File: config.mk
export PLATFORM = ihp-sg13g2
export DESIGN_NAME = if_stage
export DESIGN_NICKNAME = d
export VERILOG_FILES = /design/src/rtl/mips_pkg.sv /design/src/rtl/if_skid_buf.sv /design/src/rtl/if_stage.sv
export SDC_FILE = /design/constraint.sdc
export NUM_CORES = 1
export LEC_CHECK = 0
export CAP_MARGIN = 20
export CORE_ASPECT_RATIO = 1.75
export CORE_MARGIN = 18
export CORE_UTILIZATION = 30
export DETAILED_ROUTE_END_ITERATION = 16
export DONT_BUFFER_PORTS = 1
export PLACE_DENSITY = 0.53
export SETUP_SLACK_MARGIN = 0.02
export SYNTH_ARGS = -nofsm -noshare
export SYNTH_HDL_FRONTEND = slang
export SYNTH_HIERARCHICAL = 1
export SYNTH_SLANG_ARGS = --single-unit
File: constraint.sdc
create_clock -name clk -period 3.25 [get_ports clk]
set_input_delay 0.65 -clock clk [delete_from_list [all_inputs] [get_ports clk]]
set_output_delay 0.65 -clock clk [all_outputs]
set_load 0.005 [all_outputs]
File: src/rtl/mips_pkg.sv
// Shared definitions for the MIPS front end: opcodes, reset PC and fetch FSM encoding.
package mips_pkg;

    // Opcodes decoded by the main control unit
    localparam logic [5:0] OPC_RTYPE  = 6'b000000;
    localparam logic [5:0] OPC_LW     = 6'b100011;
    localparam logic [5:0] OPC_ADDI   = 6'b001000;
    localparam logic [5:0] OPC_ANDI   = 6'b001100;
    localparam logic [5:0] OPC_ORI    = 6'b001101;
    localparam logic [5:0] OPC_XORI   = 6'b001110;
    localparam logic [5:0] OPC_SLTI   = 6'b001010;
    localparam logic [5:0] OPC_SEQ    = 6'b011000;

    // Bubble opcode: falls into the control unit's no-op default.
    // Never use OPC_RTYPE here, R-type sets regWrite.
    localparam logic [5:0] OPC_BUBBLE = 6'b111111;

    localparam logic [31:0] RESET_PC_DEF = 32'h0000_0000;

    typedef enum logic [1:0] {
        S_FETCH = 2'd0,
        S_WAIT  = 2'd1,
        S_HOLD  = 2'd2
    } fetchState_t;

endpackage

File: src/rtl/if_skid_buf.sv
// One-entry holding register for a fetched word that decode could not accept.
module if_skid_buf #(
    parameter int ADDR_W = 32,
    parameter int DATA_W = 32
) (
    input  logic              clk,
    input  logic              rst_n,
    input  logic              load,
    input  logic              unload,
    input  logic              clear,
    input  logic [DATA_W-1:0] loadInstr,
    input  logic [ADDR_W-1:0] loadPc,
    output logic              full,
    output logic [DATA_W-1:0] instr,
    output logic [ADDR_W-1:0] pc
);

    // Entry register; clear wins over load so a redirect always empties it
    always_ff @(posedge clk or negedge rst_n) begin
        if (!rst_n) begin
            full  <= 1'b0;
            instr <= '0;
            pc    <= '0;
        end else if (clear) begin
            full <= 1'b0;
        end else if (load) begin
            full  <= 1'b1;
            instr <= loadInstr;
            pc    <= loadPc;
        end else if (unload) begin
            full <= 1'b0;
        end
    end

endmodule

File: src/rtl/if_stage.sv
// Instruction fetch stage: PC, single-outstanding imem requests, IF/ID register
// with stall skid and redirect squash.
module if_stage
    import mips_pkg::*;
#(
    parameter int                ADDR_W   = 32,
    parameter int                DATA_W   = 32,
    parameter logic [ADDR_W-1:0] RESET_PC = ADDR_W'(RESET_PC_DEF)
) (
    input  logic              clk,
    input  logic              rst_n,
    output logic              imem_req,
    output logic [ADDR_W-1:0] imem_addr,
    input  logic [DATA_W-1:0] imem_rdata,
    input  logic              imem_rvalid,
    input  logic              stall,
    input  logic              redirect_valid,
    input  logic [ADDR_W-1:0] redirect_pc,
    output logic              if_id_valid,
    output logic [DATA_W-1:0] if_id_instr,
    output logic [ADDR_W-1:0] if_id_pc,
    output logic [ADDR_W-1:0] if_id_pc_plus4,
    output logic [5:0]        opcode
);

    fetchState_t       state, stateNxt;
    logic [ADDR_W-1:0] pc, pcNxt;
    logic              discard, discardNxt;

    logic              loadFromMem, loadFromSkid;
    logic              skidLoad, skidClear;
    logic              skidFull;
    logic [DATA_W-1:0] skidInstr;
    logic [ADDR_W-1:0] skidPc;

    logic [ADDR_W-1:0] pcPlus4, skidPcPlus4, redirectAligned;

    assign pcPlus4         = pc + ADDR_W'(4);
    assign skidPcPlus4     = skidPc + ADDR_W'(4);
    assign redirectAligned = {redirect_pc[ADDR_W-1:2], 2'b00};

    // Request is held low while in reset so the memory never sees a strobe it cannot answer
    assign imem_req  = rst_n && (state == S_FETCH);
    assign imem_addr = pc;

    // Bubbles must decode as no-op, not R-type
    assign opcode = if_id_valid ? if_id_instr[31:26] : OPC_BUBBLE;

    if_skid_buf #(
        .ADDR_W (ADDR_W),
        .DATA_W (DATA_W)
    ) uSkid (
        .clk       (clk),
        .rst_n     (rst_n),
        .load      (skidLoad),
        .unload    (loadFromSkid),
        .clear     (skidClear),
        .loadInstr (imem_rdata),
        .loadPc    (pc),
        .full      (skidFull),
        .instr     (skidInstr),
        .pc        (skidPc)
    );

    // FSM, PC and discard-flag registers
    always_ff @(posedge clk or negedge rst_n) begin
        if (!rst_n) begin
            state   <= S_FETCH;
            pc      <= RESET_PC;
            discard <= 1'b0;
        end else begin
            state   <= stateNxt;
            pc      <= pcNxt;
            discard <= discardNxt;
        end
    end

    // Next state, PC update and IF/ID / skid load decisions; redirect overrides everything
    always_comb begin
        stateNxt     = state;
        pcNxt        = pc;
        discardNxt   = discard;
        loadFromMem  = 1'b0;
        loadFromSkid = 1'b0;
        skidLoad     = 1'b0;
        skidClear    = 1'b0;

        if (redirect_valid) begin
            pcNxt     = redirectAligned;
            skidClear = 1'b1;
            unique case (state)
                S_FETCH: begin
                    // request to the old PC is already out; drop its answer
                    stateNxt   = S_WAIT;
                    discardNxt = 1'b1;
                end
                S_WAIT: begin
                    if (imem_rvalid) begin
                        stateNxt   = S_FETCH;
                        discardNxt = 1'b0;
                    end else begin
                        stateNxt   = S_WAIT;
                        discardNxt = 1'b1;
                    end
                end
                default: begin
                    stateNxt   = S_FETCH;
                    discardNxt = 1'b0;
                end
            endcase
        end else begin
            unique case (state)
                S_FETCH: stateNxt = S_WAIT;
                S_WAIT: begin
                    if (imem_rvalid) begin
                        if (discard) begin
                            discardNxt = 1'b0;
                            stateNxt   = S_FETCH;
                        end else if (!stall || !if_id_valid) begin
                            loadFromMem = 1'b1;
                            pcNxt       = pcPlus4;
                            stateNxt    = S_FETCH;
                        end else begin
                            skidLoad = 1'b1;
                            pcNxt    = pcPlus4;
                            stateNxt = S_HOLD;
                        end
                    end
                end
                default: begin
                    if (!stall && skidFull) begin
                        loadFromSkid = 1'b1;
                        stateNxt     = S_FETCH;
                    end
                end
            endcase
        end
    end

    // IF/ID pipeline register: squash on redirect, hold on stall, bubble otherwise
    always_ff @(posedge clk or negedge rst_n) begin
        if (!rst_n) begin
            if_id_valid    <= 1'b0;
            if_id_instr    <= '0;
            if_id_pc       <= '0;
            if_id_pc_plus4 <= '0;
        end else if (redirect_valid) begin
            if_id_valid <= 1'b0;
        end else if (loadFromMem) begin
            if_id_valid    <= 1'b1;
            if_id_instr    <= imem_rdata;
            if_id_pc       <= pc;
            if_id_pc_plus4 <= pcPlus4;
        end else if (loadFromSkid) begin
            if_id_valid    <= 1'b1;
            if_id_instr    <= skidInstr;
            if_id_pc       <= skidPc;
            if_id_pc_plus4 <= skidPcPlus4;
        end else if (!stall) begin
            if_id_valid <= 1'b0;
        end
    end

endmodule

## Yosys cells after proc, flatten, opt, wreduce, memory -nomap -nowiden

Cells that the tools add are included.

- Add/subtract/negate cells: 2
- Eq/ne operators: 4
- Mux-type cells: 45
- Bitwise logic cells: 2
- Reduce and logical (&&, ||, !) cells: 17

Operator list:

| operator | count |
|---|---|
| $mux W32 | 10 |
| $add A32 B3 Y32 const B | 2 |
| $mux W1 | 26 |
| $mux W2 | 5 |
| $reduce_and A2 Y1 | 4 |
| $mux W6 | 1 |
| $reduce_bool A2 Y1 | 3 |
| $ne A4 B1 Y1 const B | 1 |
| $pmux W1 S2 | 2 |
| $pmux W2 S2 | 1 |
| $reduce_bool A4 Y1 | 1 |
| $ne A3 B3 Y1 const B | 1 |
| $reduce_and A3 Y1 | 1 |
| $reduce_bool A3 Y1 | 1 |
| $eq A2 B1 Y1 const B | 1 |
| $logic_and A1 B1 Y1 | 2 |
| $logic_not A1 Y1 | 2 |
| $logic_not A2 Y1 | 1 |
| $ne A2 B2 Y1 const B | 1 |
| $not A1 Y1 | 2 |
| $reduce_or A2 Y1 | 1 |
| $logic_or A1 B1 Y1 | 1 |

- Bits in registers: 197
- Input port bits: 69
- Output and inout bits: 136

## Logic depth before layout (Yosys ltp)

Gate-level depths: netlist (run 1).

- Depth in word-level cells: 9
- Depth in mapped cells: 10

## Cells and area by module

Netlist (run 1), hierarchy kept.

By module, submodules not included:

| module | instances | cells each | area an instance (µm²) | sequential area each (µm²) |
|---|---|---|---|---|
| if_stage | 1 | 866 | 13665.7 | 6270.6 |
| if_skid_buf | 1 | 140 | 4677.5 | 3184.3 |

## Worst setup path after synthesis (run 1)

Ideal clock, no wire load.

- Path kind: input to register
- From: input port imem_rvalid
- To: register uSkid.pc[9]
- Library setup time: 0.122 ns
- Data arrival time: 1.803 ns
- Data required time: 3.128 ns
- Path slack: 1.325 ns
- Cell stages on the path: 10
- Buffers on the path: 5
- Cells stage by stage: nand3b_1 buf_1 or2_1 buf_2 buf_2 nor3_1 nor2b_2 buf_8 buf_16 mux2_1

- Longest elaborated chain between the ends: 4

Ends and longest elaborated chain:

| what | RTL line | RTL |
|---|---|---|
| start: declaration | if_stage.sv:15 | `input logic imem_rvalid,` |
| $mux W1 | if_stage.sv:115 | `if (imem_rvalid) begin` |
| $mux W1 | if_stage.sv:112 | `unique case (state)` |
| $mux W1 | if_stage.sv:88 | `if (redirect_valid) begin` |
| net skidLoad | if_stage.sv:31 | `logic skidLoad, skidClear;` |
| $reduce_and A2 Y1 (no line) | n/a |  |
| end signal: assignment | if_skid_buf.sv:29 | `pc <= loadPc;` |
| end: declaration | if_skid_buf.sv:15 | `output logic [ADDR_W-1:0] pc` |

The timed path passes the listed nets, and every way through them passes these cells.
A chain may end at the register's enable or synchronous reset.

## Final worst setup path (run 1)

- From: input port imem_rvalid
- To: register uSkid.instr[30]

- Longest elaborated chain between the ends: 4

Ends and longest elaborated chain:

| what | RTL line | RTL |
|---|---|---|
| $mux W1 | if_stage.sv:115 |  |
| $mux W1 | if_stage.sv:112 |  |
| $mux W1 | if_stage.sv:88 |  |
| net skidLoad | if_stage.sv:31 |  |
| $reduce_and A2 Y1 (no line) | n/a |  |
| end signal: assignment | if_skid_buf.sv:28 | `instr <= loadInstr;` |
| end: declaration | if_skid_buf.sv:14 | `output logic [DATA_W-1:0] instr,` |

The timed path passes the listed nets, and every way through them passes these cells.

==> results_dict.tcl, run 1 <==
set metrics [dict create \
    clk_pin_slew_worst_paths_ps 20 \
    synth_xor_area_frac 0.0506 \
    grt_usage 0.0703 \
    gp_congestion 0.489 \
    final_common_cell "dfrbpq_1" \
    worst_hold_path.num_cells 2 \
    yosys.area.top_type_share 0.515 \
    cts-htree-levels 5 \
    ir_drop_mv 4.99 \
    status "finished with violations" \
    cts_hold_buf 0 \
    grt_pass1_wl_um 62100 \
    drive_above_1_share 0.0683 \
    synth_area_leaders "dfrbpq_1 52%, mux2_1 7.5%, nand2_1 7.4%" \
    metal4_length_um 729 \
    yosys.area_share.simple 0.190 \
    metal2_length_um 23000 \
    nWellTaps 0 \
    die_y_um 363 \
    finalMaxSlewViolations 0 \
    clkSinkCount 193 \
    post-route-period-util 0.683 \
    yosysTopAreaCell "dfrbpq_1" \
    fp-row-count 86 \
    cts_root_buf "buf_16" \
    endpoint_kind "flop" \
    worstSetupPathType "primary input to flop" \
    io_pins 205 \
    fmax_mhz 451 \
    path_cells "nand3b_1 -> or2_1 -> nor3_1 -> nor2b_2 -> buf_2 -> buf_1 -> mux2_1" \
    grt_pass1_vias 7453 \
    reg2reg_depth 7 \
    slowest_stage "nor2b_2" \
    grt_max_degree 195 \
    worst_hold_path_type "flop to flop" \
    r2r_slack_ps 1110 \
    fin_skew_ps 8.00 \
    max_cap_viol_count 0 \
    clk_path_buf_depth 3 \
    crit_end "uSkid/instr[30]" \
    relSlewSlack 0.761 \
    vias 7327 \
    yosysSeqAreaShare 0.515 \
    cts_setup_buffers 0 \
    die_x_um 223 \
    synthMuxAreaShare 0.0752 \
    critPathArrivalTime_ps 2400 \
    post-route-min-period_ps 2220 \
    vias_per_cell 7.05 \
    pwr-share-seq 0.537 \
    setup_violations 0 \
    required_ps 3430 \
    instances_no_fill 1040 \
    overflow 0 \
    mostFrequentLayoutCells "193 x dfrbpq_1, 187 x nand2_1, 76 x mux2_1, 76 x buf_1, 69 x o21ai_1" \
    dieArea_um2 81000 \
    synth_area_um2 18300 \
    ys_ff_latch 193 \
    switching_share 0.178 \
    dr_wl_metal3_um 19600 \
    place_inst 990 \
    dr.first_iter.drc_count 394 \
    r2r-end "uSkid/instr[30]" \
    crit_start "imem_rvalid" \
    rr_startpoint "state[1]" \
    dpl.hpwl_um 32400 \
    power_frac_comb 0.053 \
    synth_cell_types 36 \
    clk_latency_ps 300 \
    place_area_um2 17700 \
    post_drt_wl_per_cell_um 41.7 \
    crit_buf_inv 2 \
    synth_comb_area_leader "simple AND/OR/NAND/NOR gates" \
    syn_inst 1006 \
    fin_util 0.329 \
    syn_area_per_cell_um2 18.2 \
    critPathMaxFanout 8 \
    drt_pass1_iterations 5 \
    cts_resized 0 \
    p_sw_mw 1.33 \
    finalPower_mw 7.48 \
    cts-buffers-inserted 49 \
    path_delay_family "simple AND/OR/NAND/NOR gates" \
    drc 0 \
    critPathLaunchType "primary input" \
    fin_area_um2 19900 \
    area_growth_pct 8.43 \
    p_clk_frac 0.410 \
    initial_core_util 0.303 \
    highest_layer "Metal4" \
    grt_setup_unrepaired "false" \
    worst_pin_slew_ps 599 \
    routed_wl_um 43300 \
    fanout_violations 1 \
    cts_tree "built" \
    fin_setup_tns_ps 0 \
    total_leakage_power_nw 2660 \
    ant_nets 0 \
    power.internal_mw 6.14 \
    nNetsFinal 1110 \
    violations "max-fanout violations" \
    ys_warn_count 4 \
    core_area_um2 60500 \
    hold_viol_final 0 \
    p_per_area_nw_per_um2 376 \
    io_buffers 0 \
    synth-compound-area-share 0.0919 \
    cp_slowest_stage_delay_ps 390 \
    critical_path_depth 7 \
    ys.flop_type "dfrbpq_1" \
    antenna_found_initial 0 \
    diodes 0 \
]
[how the worst min path moves through the flow]
stage | from | endpoint | slack [ps]
final | if_id_instr[22] | if_id_instr[22] | 300
after global routing | if_id_instr[9] | if_id_instr[9] | 310
after CTS | uSkid/pc[1] | if_id_pc[1] | 300
after detailed placement | uSkid/pc[1] | if_id_pc[1] | 290
after global placement | uSkid/pc[1] | if_id_pc[1] | 280
after floorplan | uSkid/pc[0] | if_id_pc[0] | 270
[worst reg2reg max path: stages, from the launching register on]
cell and delay [ps]:
dfrbpq_1 220, nand3b_1 270, or2_1 270, nor3_1 190, nor2b_2 390, buf_2 230, buf_1 250, mux2_1 220
[cell usage after synthesis, types with 14 or more instances]
cell / count
a21oi_1: 24
and2_1: 15
buf_1: 33
nor2_1: 22
nor4_1: 19
o21ai_1: 69
dfrbpq_1: 193
a22oi_1: 57
xnor2_1: 43
nand4_1: 24
nor3_1: 16
xor2_1: 21
nand3_1: 35
nand2b_1: 14
mux2_1: 76
nand2_1: 187
buf_2: 42
[power by group through the flow]
stage	clock network [mW]	logic, mW	registers, mW
floorplan	0	0.377	3.91
global placement	0	0.394	4.07
detailed placement	0	0.399	4.07
CTS	3.10	0.404	4.05
global route	3.20	0.458	4.09
finish	3.06	0.400	4.01
[logic make-up after synthesis]
| logic type | after synthesis |
|---|---|
| compound gates | 167 |
| xor+xnor | 64 |
| buf+inv | 117 |
| flops | 193 |
| mux | 76 |
| other cells | 1 |
| simple gates | 388 |
[per-layer routing]
| metal | GRT usage | vias to the layer above |
|---|---|---|
| Metal1 | - | 3719 |
| Metal3 | 0.114 | 122 |
| Metal4 | 0.000525 | 0 |
| Metal2 | 0.171 | 3486 |
| Metal5 | 0 | - |
[area by class of cell]
| type | count | area, um2 |
|---|---|---|
| clock inverters | 1 | 5.44 |
| inverters | 15 | 85.3 |
| flip-flops and latches | 193 | 9450 |
| fillers | 3904 | 40700 |
| repair buffers | 83 | 615 |
| tie cells | 4 | 29.0 |
| multi-input cells | 695 | 7480 |
| clock buffers | 49 | 2220 |
[flip-flops by register name, summed over array words and instances (netlist names)]
name	cells
discard	1
if_id_instr	32
if_id_pc	32
if_id_pc_plus4	30
if_id_valid	1
imem_addr	30
state	2
uSkid/full	1
uSkid/instr	32
uSkid/pc	32
[stage by stage]
step	hold slack, ps	worst slack [ps]
after global routing	311	957
after CTS	297	1040
after detailed placement	292	702
after global placement	284	709
final	295	1030
after floorplan	271	1330
No activity file was read; power rests on OpenSTA's default activity.
==> run 2, diff against run 1 <==
PLACE_DENSITY = 0.54   (was 0.53)
clock period = 1.9 ns   (was 3.25 ns; I/O delays follow)
==> results_dict.tcl, run 2 (synthesized netlist as in run 1, its figures left out) <==
set metrics [dict create \
    die_y_um 363 \
    core_area_um2 60500 \
    p_per_area_nw_per_um2 633 \
    slowest_stage "buf_1" \
    hold_viol_final 0 \
    vias_per_cell 7.02 \
    overflow 0 \
    fin_skew_ps 8.06 \
    grt-busiest-layer "Metal2" \
    fp-row-count 86 \
    path_cells "nand3b_1 -> buf_1 -> or2_1 -> nor3_1 -> nor2b_2 -> buf_2 -> buf_1 -> mux2_1" \
    cts_hold_buf 0 \
    drive_above_1_share 0.0843 \
    crit_top_cell "buf_1" \
    fanout_violations 1 \
    clkSinkCount 193 \
    post_drt_wl_per_cell_um 40.5 \
    drc 0 \
    area_growth_pct 10.5 \
    multi_input_comb_area_um2 7480 \
    regArea_um2 9450 \
    grt_use_metal2 0.173 \
    critPathArrivalTime_ps 1840 \
    die_x_um 223 \
    nNetsFinal 1149 \
    initial_core_util 0.303 \
    violations "max-fanout violations" \
    path_delay_family "simple AND/OR/NAND/NOR gates" \
    drt_pass1_iterations 4 \
    hold_ws_ps 169 \
    status "finished with violations" \
    metal3_usage 0.115 \
    clk_pin_slew_worst_paths_ps 20 \
    gp_congestion 0.498 \
    required_ps 2080 \
    metal4_usage 0.00147 \
    cts-htree-levels 5 \
    cts_root_buf "buf_16" \
    clk_latency_ps 300 \
    crit_buf_inv 3 \
    critPathMaxFanout 8 \
    fin_util 0.335 \
    post-route-period-util 0.875 \
    fin_setup_tns_ps 0 \
    final_common_cell "dfrbpq_1" \
    ir_drop_mv 5.10 \
    relSlewSlack 0.845 \
    dpl.hpwl_um 32800 \
    total_leakage_power_nw 2650 \
    io_buffers 0 \
    n_fill_cell 3833 \
    cts-buffers-inserted 49 \
    setup_violations 0 \
    dieArea_um2 81000 \
    critPathLaunchType "flop" \
    routed_wl_um 43700 \
    worst_pin_slew_ps 389 \
    worst_hold_path_type "primary input to flop" \
    mostFrequentLayoutCells "193 x dfrbpq_1, 187 x nand2_1, 95 x buf_1" \
    post-route-min-period_ps 1660 \
    cts_resized 0 \
    cts_tree "built" \
    grt_usage 0.0711 \
    antenna_found_initial 0 \
    diodes 0 \
    finalPower_mw 12.8 \
    max_cap_viol_count 0 \
    cp_slowest_stage_delay_ps 230 \
    endpoint_kind "flop" \
    ant_nets 0 \
    grt_pass1_wl_um 63000 \
    fmax_mhz 602 \
    cts_setup_buffers 0 \
    grt_setup_unrepaired "false" \
    fin_ws_ps 238 \
    nWellTaps 0 \
    dp_slack_ps 69.6 \
    io_pins 205 \
    grt_max_degree 195 \
    clk_path_buf_depth 3 \
    finalMaxSlewViolations 0 \
    grt_pass1_vias 7694 \
    vias 7573 \
    worstSetupPathType "flop to flop" \
    dr.first_iter.drc_count 464 \
]
==> run 2: changes by cell type in the layout (fill, tap and decap cells not counted), sizes merged <==
cell and change:
buf +39
==> run 2: final cells by class <==
| type | count | share of cell area |
|---|---|---|
| clock buffer | 49 | 0.110 |
| clock inverter | 1 | 0.000269 |
| inverter | 15 | 0.00421 |
| multi-input combinational | 695 | 0.369 |
| sequential | 193 | 0.467 |
| tie | 4 | 0.00143 |
| timing repair buffer | 122 | 0.0487 |
==> run 2: report_power, final <==
group          switching (mW)  internal (mW)
registers               0.425           6.42
clock network            1.52           3.74
logic                   0.360          0.356
==> run 2: path summary, 6_finish.rpt <==
check | from | to | slack [ps] | cells after the start
max reg2reg | state[1] | uSkid/instr[25] | 240 | 8
min reg2reg | uSkid/pc[0] | if_id_pc[0] | 290 | 2
max in group asynchronous | rst_n | uSkid/instr[6] | 1490 | 0
min | redirect_valid | uSkid/full | 170 | 1
min in group asynchronous | rst_n | if_id_pc[9] | 210 | 0
max | state[1] | uSkid/instr[25] | 240 | 8
==> run 2: stage by stage <==
step | cell area, um2 | cells
final | 20300 | 1079
after global routing | 20300 | 1079
after detailed placement | 18000 | 1029
after global placement | 18000 | 1029
after CTS | 20300 | 1079
after floorplan | 18400 | 1009
==> run 2: routing by layer <==
metal / part of all wire / up-vias / wire [um]
Metal1: - / 3791 / -
Metal2: 0.51 / 3573 / 22400
Metal3: 0.45 / 206 / 19900
Metal4: 0.034 / 3 / 1480
Metal5: 0.00057 / - / 25
